`config.mk`:
```
export PLATFORM = asap7
export DESIGN_NAME = multicycle_ctrl
export DESIGN_NICKNAME = d
export VERILOG_FILES = /design/src/rtl/multicycle_ctrl.sv
export SDC_FILE = /design/constraint.sdc
export NUM_CORES = 1
export LEC_CHECK = 0
export BUFFER_PORTS_ARGS = -buffer_cell BUFx4_ASAP7_75t_R
export CORE_MARGIN = 2.5
export CORE_UTILIZATION = 51
export CORNER = TC
export CTS_CLUSTER_DIAMETER = 5
export DETAILED_ROUTE_END_ITERATION = 6
export PLACE_DENSITY = 0.88
export SYNTH_ARGS = -nofsm -noshare
export SYNTH_HDL_FRONTEND = slang
export SYNTH_SLANG_ARGS = --single-unit
```
`constraint.sdc`:
```
# times in ps, capacitances in fF
create_clock -name clk -period 527 [get_ports clk]
set_clock_uncertainty 15 [all_clocks]
set_input_delay 105.4 -clock clk [delete_from_list [all_inputs] [get_ports clk]]
set_output_delay 105.4 -clock clk [all_outputs]
set_load 3 [all_outputs]
```
`src/rtl/multicycle_ctrl.sv`:
```
`default_nettype none
// ============================================================================
// Module   : multicycle_ctrl
// Purpose  : Main control FSM for a multi-cycle RV32I core. Sequences the
//            shared ALU, register file, PC and unified memory over several
//            cycles per instruction and drives ALUOp into the ALU decoder
//            (000 add, 001 sub, 010 funct-decoded, 011 load/store, 100 lui).
//            Stalls on the memory ready handshake and flags unsupported
//            opcodes with a one-cycle pulse.
// Ports    : clk, rst           - clock, asynchronous active-high reset
//            op, funct3, zero   - IR opcode/funct3 and ALU zero flag
//            mem_ready          - memory access completes this cycle
//            PCWrite, AdrSrc, MemWrite, IRWrite, ResultSrc, ALUSrcA,
//            ALUSrcB, ALUOp, RegWrite - datapath controls
//            illegal            - unsupported opcode seen in DECODE
//            state_dbg          - current state encoding
// Revision : 1.0 - initial release
// ============================================================================
module multicycle_ctrl (
  input  logic       clk,
  input  logic       rst,
  input  logic [6:0] op,
  input  logic [2:0] funct3,
  input  logic       zero,
  input  logic       mem_ready,
  output logic       PCWrite,
  output logic       AdrSrc,
  output logic       MemWrite,
  output logic       IRWrite,
  output logic [1:0] ResultSrc,
  output logic [1:0] ALUSrcA,
  output logic [1:0] ALUSrcB,
  output logic [2:0] ALUOp,
  output logic       RegWrite,
  output logic       illegal,
  output logic [3:0] state_dbg
);

  localparam logic [6:0] OP_LOAD   = 7'b0000011;
  localparam logic [6:0] OP_STORE  = 7'b0100011;
  localparam logic [6:0] OP_RTYPE  = 7'b0110011;
  localparam logic [6:0] OP_ITYPE  = 7'b0010011;
  localparam logic [6:0] OP_BRANCH = 7'b1100011;
  localparam logic [6:0] OP_JAL    = 7'b1101111;
  localparam logic [6:0] OP_LUI    = 7'b0110111;

  typedef enum logic [3:0] {
    FETCH    = 4'd0,
    DECODE   = 4'd1,
    MEMADR   = 4'd2,
    MEMREAD  = 4'd3,
    MEMWB    = 4'd4,
    MEMWRITE = 4'd5,
    EXECR    = 4'd6,
    EXECI    = 4'd7,
    ALUWB    = 4'd8,
    BRANCH   = 4'd9,
    JAL      = 4'd10,
    LUI      = 4'd11
  } state_t;

  state_t state;
  state_t next_state;

  // Only funct3[0] distinguishes beq/bne; the upper bits are don't-care.
  logic unused_funct3;
  assign unused_funct3 = ^funct3[2:1];

  always_ff @(posedge clk or posedge rst) begin
    if (rst) begin
      state <= FETCH;
    end else begin
      state <= next_state;
    end
  end

  assign state_dbg = state;

  always_comb begin
    next_state = FETCH;
    PCWrite    = 1'b0;
    AdrSrc     = 1'b0;
    MemWrite   = 1'b0;
    IRWrite    = 1'b0;
    ResultSrc  = 2'b00;
    ALUSrcA    = 2'b00;
    ALUSrcB    = 2'b00;
    ALUOp      = 3'b000;
    RegWrite   = 1'b0;
    illegal    = 1'b0;

    case (state)
      FETCH: begin
        // PC+4 computed and written back in the same cycle the IR loads.
        ALUSrcB    = 2'b10;
        ResultSrc  = 2'b10;
        IRWrite    = mem_ready;
        PCWrite    = mem_ready;
        next_state = mem_ready ? DECODE : FETCH;
      end
      DECODE: begin
        // OldPC + imm precomputes the branch target into ALUOut.
        ALUSrcA = 2'b01;
        ALUSrcB = 2'b01;
        case (op)
          OP_LOAD, OP_STORE: next_state = MEMADR;
          OP_RTYPE:          next_state = EXECR;
          OP_ITYPE:          next_state = EXECI;
          OP_BRANCH:         next_state = BRANCH;
          OP_JAL:            next_state = JAL;
          OP_LUI:            next_state = LUI;
          default: begin
            // Treated as a NOP: PC was already advanced in FETCH.
            illegal    = 1'b1;
            next_state = FETCH;
          end
        endcase
      end
      MEMADR: begin
        ALUSrcA    = 2'b10;
        ALUSrcB    = 2'b01;
        ALUOp      = 3'b011;
        next_state = op[5] ? MEMWRITE : MEMREAD;
      end
      MEMREAD: begin
        AdrSrc     = 1'b1;
        next_state = mem_ready ? MEMWB : MEMREAD;
      end
      MEMWB: begin
        ResultSrc  = 2'b01;
        RegWrite   = 1'b1;
        next_state = FETCH;
      end
      MEMWRITE: begin
        // Strobe held through the wait, including the completing cycle.
        AdrSrc     = 1'b1;
        MemWrite   = 1'b1;
        next_state = mem_ready ? FETCH : MEMWRITE;
      end
      EXECR: begin
        ALUSrcA    = 2'b10;
        ALUOp      = 3'b010;
        next_state = ALUWB;
      end
      EXECI: begin
        ALUSrcA    = 2'b10;
        ALUSrcB    = 2'b01;
        ALUOp      = 3'b010;
        next_state = ALUWB;
      end
      ALUWB: begin
        RegWrite   = 1'b1;
        next_state = FETCH;
      end
      BRANCH: begin
        // Compare by subtraction; ALUOut already holds the target.
        ALUSrcA    = 2'b10;
        ALUOp      = 3'b001;
        PCWrite    = zero ^ funct3[0];
        next_state = FETCH;
      end
      JAL: begin
        // OldPC+4 goes to rd via ALUWB while PC takes the target in ALUOut.
        ALUSrcA    = 2'b01;
        ALUSrcB    = 2'b10;
        PCWrite    = 1'b1;
        next_state = ALUWB;
      end
      LUI: begin
        ALUSrcA    = 2'b10;
        ALUSrcB    = 2'b01;
        ALUOp      = 3'b100;
        next_state = ALUWB;
      end
      default: begin
        next_state = FETCH;
      end
    endcase

    // While reset is held, no architectural state may change.
    if (rst) begin
      PCWrite  = 1'b0;
      MemWrite = 1'b0;
      IRWrite  = 1'b0;
      RegWrite = 1'b0;
      illegal  = 1'b0;
    end
  end

endmodule
`default_nettype wire

```
==> Word-level counts from Yosys, hierarchy flattened <==
Index checks and enable logic that the tools add are counted.
{ "totals": {"in_bits": 14, "mem_bits_ro": 0, "out_inout_bits": 19, "mem_bits_rw": 0, "reg_bits": 4, "latch_bits": 0, "memories": 0} }
{ "classes": {"reduce_logical": 11, "n_shift": 0, "mul": 0, "div": 0, "n_lt_le_gt_ge": 0, "n_mux": 22, "eq_ne": 18, "bitwise_logic": 1, "addsub": 0} }
{ "op_table": {"columns": ["op", "count"], "rows": [
  ["$pmux W4 S6", 2],
  ["$eq A7 B6 Y1 const B", 3],
  ["$eq A4 B3 Y1 const B", 4],
  ["$eq A4 B4 Y1 const B", 4],
  ["$eq A7 B7 Y1 const B", 2],
  ["$mux W1", 12],
  ["$pmux W2 S2", 3],
  ["$pmux W3 S4", 1],
  ["$reduce_or A2 Y1", 6],
  ["$mux W3", 3],
  ["$eq A4 B2 Y1 const B", 2],
  ["$reduce_or A4 Y1", 2],
  ["$eq A7 B2 Y1 const B", 1],
  ["$eq A7 B5 Y1 const B", 1],
  ["$reduce_or A7 Y1", 1],
  ["$reduce_or A5 Y1", 1],
  ["$eq A4 B1 Y1 const B", 1],
  ["$logic_not A4 Y1", 1],
  ["$pmux W1 S3", 1],
  ["$xor A1 B1 Y1", 1]
]} }

==> Logic depth before layout (Yosys ltp) <==
Gate-level depths: netlist (run 1).
{ "logic_depth": {"ltp_word": 5, "mapped_depth": 5, "ltp_nobuf": 4} }

==> Worst setup path after synthesis (run 1) <==
OpenSTA, ideal clock, no wires.
{ "synth_path": {"path_kind": "input-to-output", "start": "in op[2]", "end": "out illegal", "cell_stages": 3, "t_arrival_ps": 205.4, "path_buffers": 0, "t_required_ps": 406.6, "setup_slack_ps": 201.2, "path_cell_list": "OR2x2 OR5x1 AND4x1"} }
{ "synth_via": {"elab_chain_cells": 5, "word_cells_on_any_way": 11} }
{ "synth_rtl": {"columns": ["element", "line_no", "source"], "rows": [
  ["start: declaration", "22", "input logic [6:0] op,"],
  ["$eq A7 B6 Y1 (tied with other cells)", "105", "case (op)"],
  ["$reduce_or A7 Y1 (no line) *", null, null],
  ["$mux W1 *", "105", null],
  ["$mux W1 *", "92", "case (state)"],
  ["$mux W1 *", "181", "if (rst) begin"],
  ["end: declaration", "35", "output logic illegal,"]
]} }
Every way passes the cells marked *; elsewhere a longest branch is shown, timed or not.

==> Worst setup path in the final report (run 1) <==
{ "layout_path": {"start": "reg state[1] (netlist: state_dbg[1])", "end": "out ALUSrcB[0]"} }
{ "layout_via": {"elab_chain_cells": 3, "word_cells_on_any_way": 9} }
{ "layout_rtl": {"columns": ["element", "line_no", "source"], "rows": [
  ["start: declaration", "62", "state_t state;"],
  ["start signal: assignment", "73", "state <= next_state;"],
  ["$eq A4 B1 Y1 (tied with other cells)", "92", null],
  ["$reduce_or A4 Y1 (no line) or $reduce_or A2 Y1 (tied branches)", null, null],
  ["$pmux W2 S2 *", "92", null],
  ["end: declaration", "32", "output logic [1:0] ALUSrcB,"]
]} }
Marks and branches as above.

==> flow_metrics.tcl, run 1 <==
set metrics [dict create \
    status "complete, no violations" \
    crit_path_max_fanout 12 \
    die_w_um 9.27 \
    wl_per_cell_um 1.72 \
    crit_required_ps 407 \
    ys_types 29 \
    vdd_drop_max_v 0.00132 \
    ios 33 \
    largest_reg_flops 4 \
    ys_warn_count 1 \
    die_h_um 9.27 \
    cap_violations 0 \
    grtUsageTotal_pct 3.47 \
    drtPass1Iterations 2 \
    die_area_um2 85.9 \
    syn2layout_area_growth_pct 41.7 \
    fill_cells 91 \
    drc 0 \
    cts-htree-levels 1 \
    slew_violations 0 \
    syn_inst 84 \
    fin_setup_tns_ps 0 \
    path_cells "INVx2 -> AND3x1 -> AO21x1 -> AO32x1 -> BUFx4" \
    cts_tree "done" \
    grt_pass1_vias 819 \
    synth_xor_area_share_pct 5.17 \
    critPathMaxStageDelay_ps 99 \
    syn_area_um2 9.30 \
    slew_headroom_pct 63.9 \
    postRouteAntennaNets 0 \
    yosysSeqAreaShare_pct 16.3 \
    setup_violations 0 \
    synthAdderAreaFrac_pct 0 \
    final_common_cell "BUFx4" \
    hold_viol_final 0 \
    p_per_area_nw_per_um2 3090 \
    avgSynthCellArea_um2 0.111 \
    nets 131 \
    hold_class "in2async" \
    cpLargestDelayFamily "flip-flops" \
    fin_crit_sh_pct 77.1 \
    gp_congestion 0.496 \
    rsz0062_at_grt "false" \
    cp-end-kind "output pin" \
    clkLatencyLatePin_ps 35 \
    cts_hold_buf 0 \
    synth_compound_area_share_pct 24.1 \
    rows 15 \
    worst_pin_slew_ps 115 \
    cts-resized-gates 0 \
    crit_type "reg2out" \
    routed_via_density 6.06 \
    cpMaxStageDelayCell "DFFASRHQNx1" \
    critPathBufInv 2 \
    gr-total-overflow 0 \
    arrival_ps 286 \
    num_antenna_cells 0 \
    num_vias 878 \
    dpl.hpwl_um 220 \
    synth_comb_area_leader "simple AND/OR/NAND/NOR gates" \
    final_cell_mix "BUFx4 (30), AND3x1 (10), INVx1 (8)" \
    ys_ff_latch 4 \
    clkTransAtPathRegs_ps 10 \
    clock.fmax_mhz 2460 \
    synthSimpleGateAreaFrac_pct 43.7 \
    initial_utilization_pct 54.5 \
    io_buffer_count 30 \
    cts_buffer_depth 2 \
    grt_pass1_wl_um 391 \
    cts_sinks 4 \
    placed_cells 142 \
    start_kind "flip-flop" \
    fin_crit_ps 406 \
    fin_cells 145 \
    grt_max_degree 16 \
    coreArea_um2 17.1 \
    wl_um 249 \
    cts-root-buf "BUFx2" \
    hold_ws_ps 77.8 \
    cts_made_buffers 3 \
    power.leakage_nw 12.8 \
    drtIter0Drc 38 \
    drive_gt1_share_pct 50.4 \
    cts_setup_buffers 0 \
]
==> synth_stat cells (all sizes together) <==
| cell type | number | area share (%) |
|---|---|---|
| OR2 | 2 | 1.9 |
| NOR2 | 4 | 3.8 |
| AND4 | 6 | 6.6 |
| AND5 | 2 | 4.4 |
| AND2 | 6 | 6.3 |
| NAND2 | 6 | 5.6 |
| OR5 | 2 | 2.5 |
| OA211 | 2 | 2.5 |
| OAI21 | 1 | 1.3 |
| INV | 11 | 5.8 |
| XNOR2 | 1 | 1.7 |
| AO22 | 1 | 1.4 |
| XOR2 | 2 | 3.4 |
| AOI211 | 1 | 1.9 |
| AO221 | 2 | 3.4 |
| AND3 | 11 | 12 |
| DFFASRHQN | 4 | 16 |
| TIEHI | 1 | 0.47 |
| OR4 | 1 | 1.1 |
| OA21 | 5 | 5.5 |
| AO32 | 2 | 2.5 |
| AO21 | 6 | 5.6 |
| BUF | 5 | 4.4 |
==> per-layer routing <==
layer  up-vias  global-route usage, %  wire length, um
M1         362                      -                -
M2         448                   5.87               80
M3          51                   7.18              123
M4          17                   2.10               28
M5           0                   1.79               16
M6           0                      0                0
M7           -                      0                0
==> kinds of logic (layout without fill, tap and decap cells) <==
group,Yosys count,in the layout
and+or+nand+nor,40,40
DFF,4,4
xor gates and xnor gates,3,3
buffers and inverters,16,44
other,1,4
AOI/OAI and AO/OA,20,20
==> final timing paths <==
check	start	endpoint	slack (ps)	cells past startpoint
setup / recovery	state_dbg[1]	ALUSrcB[0]	121	5
hold / removal	rst	state_dbg[2]	78	2
setup reg to reg	state_dbg[0]	state_dbg[0]	248	4
hold reg to reg	state_dbg[3]	state_dbg[2]	101	1
max in group asynchronous	rst	state_dbg[1]	403	2
min in group clk	state_dbg[3]	state_dbg[2]	101	1
==> worst reg2reg max path, stage by stage (launching register included) <==
cell and delay, ps:
DFFASRHQNx1 103, INVx3 35, AND3x4 38, AND5x2 42
AO221x2 29
==> through the flow <==
stage / utilization, % / setup slack, ps / area (um^2) / total power [W]
CTS: 77.3 / 121 / 13.2 / 0.0000408
finish: 77.3 / 121 / 13.2 / 0.0000407
floorplan: - / 201 / 9.43 / 0.0000226
detailed placement: 76.0 / 148 / 13.0 / 0.0000318
global placement: 76.0 / 148 / 13.0 / 0.0000316
global route: 77.3 / 112 / 13.2 / 0.0000424
==> layout make-up <==
class	count	area (um^2)	area share, %
sequential	4	1.52	11.5
tap	30	0.875	6.64
inverter	11	0.539	4.09
multi-input combinational	63	6.79	51.5
clock buffer	3	0.219	1.66
tie	4	0.175	1.33
timing repair buffer	30	3.06	23.2
==> power breakdown <==
part | internal [W] | switching, W | leakage (nW)
clock | 0.00000571 | 0.00000347 | 0.205
combinational | 0.0000127 | 0.0000104 | 12.0
sequential | 0.00000622 | 0.00000212 | 0.593
total | 0.0000247 | 0.0000160 | 12.8
Note: power is estimated with default switching activity, not from simulation.
==> inputs of run 2 (changes only) <==
--- a/config.mk
+++ b/config.mk
@@ -6,12 +6,13 @@
 export NUM_CORES = 1
 export LEC_CHECK = 0
 export BUFFER_PORTS_ARGS = -buffer_cell BUFx4_ASAP7_75t_R
+export CORE_ASPECT_RATIO = 1.2
 export CORE_MARGIN = 2.5
-export CORE_UTILIZATION = 51
+export CORE_UTILIZATION = 43
 export CORNER = TC
 export CTS_CLUSTER_DIAMETER = 5
 export DETAILED_ROUTE_END_ITERATION = 6
-export PLACE_DENSITY = 0.88
+export PLACE_DENSITY = 0.8
 export SYNTH_ARGS = -nofsm -noshare
 export SYNTH_HDL_FRONTEND = slang
 export SYNTH_SLANG_ARGS = --single-unit
==> constraint.sdc (replaced) <==
# times in ps, capacitances in fF
create_clock -name clk -period 360 [get_ports clk]
set_clock_uncertainty 15 [all_clocks]
set_input_delay 72 -clock clk [delete_from_list [all_inputs] [get_ports clk]]
set_output_delay 72 -clock clk [all_outputs]
set_load 3 [all_outputs]
==> run 2 against run 1 <==
Worst hold slack worse by 32 ps. Die area up 8.6%. Final cell count up 6.9%. Clock-buffer cell count unchanged. Largest cell class unchanged. Non-clock buffer count rose by 4. First-iteration DRC count rose by 7.9%.
==> flow_metrics.tcl, run 2 (synthesized netlist as in run 1, its figures left out) <==
set metrics [dict create \
    rows 18 \
    power.leakage_nw 13.5 \
    setup_violations 0 \
    vdd_drop_max_v 0.00158 \
    grt_util_m3_pct 8.43 \
    die_w_um 9.25 \
    gr-total-overflow 0 \
    num_vias 918 \
    largest_reg_flops 4 \
    cts_sinks 4 \
    grt_pass1_wl_um 402 \
    routed_via_density 5.92 \
    power_w 0.0000605 \
    cap_violations 0 \
    arrival_ps 262 \
    rsz0062_at_grt "false" \
    coreArea_um2 20.2 \
    final_cell_mix "BUFx4 (30), AND3x1 (10), INVx1 (8)" \
    wl_um 261 \
    clkTransAtPathRegs_ps 10 \
    cts_tree "done" \
    slew_violations 0 \
    placed_area_um2 13.5 \
    m4_usage_pct 1.33 \
    p_per_area_nw_per_um2 4420 \
    grt_pass1_vias 875 \
    gr-max-usage-layer "M3" \
    initial_utilization_pct 46.0 \
    fin_setup_tns_ps 0 \
    fill_cells 126 \
    fin_crit_ps 349 \
    postRouteAntennaNets 0 \
    cts_made_buffers 3 \
    die_area_um2 93.3 \
    clock.fmax_mhz 2870 \
    hold_viol_final 0 \
    drc 0 \
    crit_path_max_fanout 9 \
    grtUsagem2_pct 4.68 \
    slew_headroom_pct 74.0 \
    cts-htree-levels 1 \
    cts-resized-gates 0 \
    cts_setup_buffers 0 \
    worstReg2RegEnd "state_dbg[0]" \
    cp-end-kind "output pin" \
    cts_hold_buf 0 \
    grt_max_degree 15 \
    dpl.hpwl_um 229 \
    fin_crit_sh_pct 96.9 \
    fin_area_um2 13.7 \
    drive_gt1_share_pct 52.1 \
    crit_type "reg2out" \
    ios 33 \
    cts-root-buf "BUFx2" \
    status "complete, no violations" \
    r2r-start "state_dbg[3]" \
    hold_class "in2async" \
    drtPass1Iterations 3 \
    syn2layout_area_growth_pct 47.3 \
    wl_per_cell_um 1.68 \
    grtUsageTotal_pct 3.31 \
    gp_congestion 0.509 \
    start_kind "flip-flop" \
    nets 135 \
    cts_buffer_depth 2 \
    drtIter0Drc 41 \
    num_antenna_cells 0 \
    timing.critical_path.from "state_dbg[3]" \
    io_buffer_count 30 \
    rrSetupSlack_ps 102 \
    worst_pin_slew_ps 83.2 \
    crit_required_ps 273 \
    rr_worst_depth 4 \
    final_common_cell "BUFx4" \
    die_h_um 10.1 \
    clkLatencyLatePin_ps 34 \
]
## run 2: cell count changes in the layout (fill, tap and decap cells not counted), sizes merged
| cell | before | now |
|---|---|---|
| BUF | 33 | 37 |
## run 2: worst max-delay path by stage
stage | endpoint | slack (ps)
after detailed placement | illegal | 47
final | RegWrite | 11
after floorplan | ALUSrcA[1] | 72
after global placement | illegal | 48
after global routing | RegWrite | 5
after CTS | RegWrite | 11
## run 2: routing by layer
metal  routed length (um)  up-vias
M1                      -      370
M2                     75      481
M3                    149       45
M4                     22       22
M5                     12        0
M6                      0        0
M7                      0        -
## run 2: layout make-up
class / count / area (um^2) / area share, %
multi-input cells: 63 / 6.79 / 49.6
repair buffers: 34 / 3.41 / 24.9
flip-flops and latches: 4 / 1.52 / 11.1
well taps: 36 / 1.05 / 7.66
inverters: 11 / 0.539 / 3.94
clock buffers: 3 / 0.219 / 1.60
tie cells: 4 / 0.175 / 1.28
## run 2: worst max-delay path, stage by stage (launching register included)
cell         delay (ps)
DFFASRHQNx1          89
BUFx3                40
XOR2x2               38
AND4x1               31
BUFx4                28
## run 2: where the power goes
part	total [W]	internal [W]	switching, W
clock	0.0000134	0.00000836	0.00000500
combinational	0.0000370	0.0000194	0.0000176
sequential	0.0000101	0.00000909	0.00000105
total	0.0000605	0.0000369	0.0000237
## run 2: metrics by stage
| step | instances | worst slack [ps] | util, % | hold slack, ps |
|---|---|---|---|---|
| final | 155 | 11.3 | 67.8 | 45.4 |
| after global routing | 155 | 5.02 | 67.8 | 46.2 |
| after CTS | 155 | 10.6 | 67.8 | 45.4 |
| after detailed placement | 152 | 46.5 | 66.7 | 80.7 |
| after global placement | 152 | 47.6 | 66.7 | 80.3 |
| after floorplan | 87 | 71.7 | - | 49.5 |
==> inputs of run 3 (changes only) <==
--- a/config.mk
+++ b/config.mk
@@ -5,10 +5,11 @@
 export SDC_FILE = /design/constraint.sdc
 export NUM_CORES = 1
 export LEC_CHECK = 0
+export ABC_AREA = 1
 export BUFFER_PORTS_ARGS = -buffer_cell BUFx4_ASAP7_75t_R
 export CORE_ASPECT_RATIO = 1.2
 export CORE_MARGIN = 2.5
-export CORE_UTILIZATION = 43
+export CORE_UTILIZATION = 44
 export CORNER = TC
 export CTS_CLUSTER_DIAMETER = 5
 export DETAILED_ROUTE_END_ITERATION = 6
==> run 3 against run 2 <==
First-iteration DRC count fell by 100%. Final cell count rose by 7.1%. Sequential share of layout area fell by 0.61 points. Core utilization rose by 1.3 points. Clock-buffer cell count did not move. Register-to-register slack improved by 26 ps. Global-route usage fell by 0.18 points. Via count fell by 1.6%. Sequential cell count did not move. Fmax rose by 0.81%. Combinational power rose by 2%. Critical path type unchanged. Largest cell class unchanged. Largest power group unchanged.
==> flow_metrics.tcl, run 3 <==
set metrics [dict create \
    vdd_drop_max_v 0.00184 \
    drc 0 \
    die_area_um2 96.5 \
    clkLatencyLatePin_ps 34 \
    drtPass1Iterations 1 \
    drtIter0Drc 0 \
    die_w_um 9.39 \
    num_vias 903 \
    cts_sinks 4 \
    clkTransAtPathRegs_ps 9 \
    fin_setup_tns_ps 0 \
    clock.fmax_mhz 2890 \
    p_per_area_nw_per_um2 4280 \
    fin_crit_sh_pct 96.1 \
    crit_type "reg2out" \
    r2r-start "state_dbg[1]" \
    initial_utilization_pct 48.5 \
    gp_congestion 0.494 \
    cp-end-kind "output pin" \
    cts_made_buffers 3 \
    synth_most_common_cell "NAND2x1" \
    fin_cells 166 \
    cts-resized-gates 0 \
    synth.top_cell.area_share_pct 17.2 \
    placed_cells 162 \
    place_ws_ps 39.9 \
    cts_tree "done" \
    routed_via_density 5.44 \
    grt_pass1_vias 873 \
    synth-async-reset-ratio_pct 100 \
    synth_top_flop_cell "DFFASRHQNx1" \
    synth_top_area_cell "NAND2x1" \
    cts-htree-levels 1 \
    rr_worst_depth 6 \
    final_common_cell "BUFx4" \
    coreArea_um2 21.0 \
    die_h_um 10.3 \
    setup_violations 0 \
    largest_reg_flops 4 \
    synthTopCellsByArea "NAND2x1 (17%), NOR2x1 (15%), DFFASRHQNx1 (15%)" \
    start_kind "flip-flop" \
    hold_ws_ps 45.5 \
    yosysSeqAreaShare_pct 14.9 \
    gr-total-overflow 0 \
    ys_types 25 \
    worst_pin_slew_ps 71.6 \
    cap_violations 0 \
    fin_crit_ps 346 \
    rows 18 \
    crit_path_max_fanout 6 \
    hold_class "in2async" \
    crit_required_ps 273 \
    cts_hold_buf 0 \
    arrival_ps 259 \
    grt_pass1_wl_um 403 \
    cts_buffer_depth 2 \
    status "complete, no violations" \
    wl_um 254 \
    ys_warn_count 1 \
    io_buffer_count 30 \
    grt_max_degree 9 \
    num_antenna_cells 0 \
    syn_inst 96 \
    fin_area_um2 14.5 \
    nets 146 \
    syn_area_um2 10.2 \
    slew_violations 0 \
    syn2layout_area_growth_pct 42.4 \
    hold_viol_final 0 \
    fill_cells 130 \
    drive_gt1_share_pct 40.8 \
    dpl.hpwl_um 229 \
    grtUsageTotal_pct 3.13 \
    wl_per_cell_um 1.53 \
    worst_slack_ps 14.1 \
    rsz0062_at_grt "false" \
    worstReg2RegEnd "state_dbg[0]" \
    ios 33 \
    cts_setup_buffers 0 \
    power.leakage_nw 13.1 \
    avgSynthCellArea_um2 0.106 \
    ys_ff_latch 4 \
    cts-root-buf "BUFx2" \
    rrSetupSlack_ps 128 \
    final_cell_mix "BUFx4 (30), NAND2x1 (20), NOR2x1 (18)" \
    placed_area_um2 14.2 \
    postRouteAntennaNets 0 \
    netlist_top_cells_count "NAND2x1 (20), NOR2x1 (18), INVx1 (8)" \
    slew_headroom_pct 77.6 \
]
-- run 3: power breakdown --
part	internal, W	switching (W)
Clock	0.00000835	0.00000469
Sequential	0.00000962	0.00000189
Combinational	0.0000171	0.0000204
-- run 3: layer usage --
layer / vias up / wire [um] / track usage (%)
M7: - / 0 / 0
M6: 0 / 0 / 0
M5: 0 / 11 / 1.52
M4: 17 / 26 / 1.51
M3: 51 / 132 / 6.55
M2: 468 / 83 / 5.57
M1: 367 / - / -
-- run 3: cells by family after synthesis --
kind of cell,count (synthesis),synth area share [%]
other,1,0.429
flip-flops,4,14.9
XOR/XNOR,1,1.57
AND/OR/NAND/NOR,57,54.6
buffers and inverters,15,8.73
AO/OA/AOI/OAI,18,19.7
-- run 3: worst max-delay path by stage --
| stage | from | end | slack, ps | cells past startpoint |
|---|---|---|---|---|
| floorplan | state_dbg[1] | ALUSrcB[0] | 72 | 5 |
| global placement | op[1] | illegal | 40 | 8 |
| detailed placement | op[1] | illegal | 40 | 8 |
| CTS | state_dbg[1] | ALUSrcB[0] | 9 | 6 |
| global route | state_dbg[0] | ALUSrcB[0] | 5 | 5 |
| finish | state_dbg[1] | ALUSrcB[0] | 14 | 6 |
-- run 3: area by class of cell --
class,count,area (um^2),share of cell area (%)
flip-flops and latches,4,1.52,10.5
multi-input cells,76,7.74,53.4
clock buffers,3,0.219,1.51
inverters,12,0.656,4.52
repair buffers,31,3.15,21.7
well taps,36,1.05,7.24
tie cells,4,0.175,1.21
-- run 3: worst max-delay path: stages, from the launching register on --
cell and delay [ps]:
DFFASRHQNx1 77, INVx5 21, NOR2x2 23, NAND2x2 27, INVx3 16, OR3x1 30, BUFx4 29
-- run 3: per-stage QoR --
step,utilization (%),total power (W)
after global placement,67.6,0.0000493
after global routing,69.1,0.0000651
final,69.1,0.0000621
after CTS,68.7,0.0000626
after floorplan,-,0.0000354
after detailed placement,67.6,0.0000496
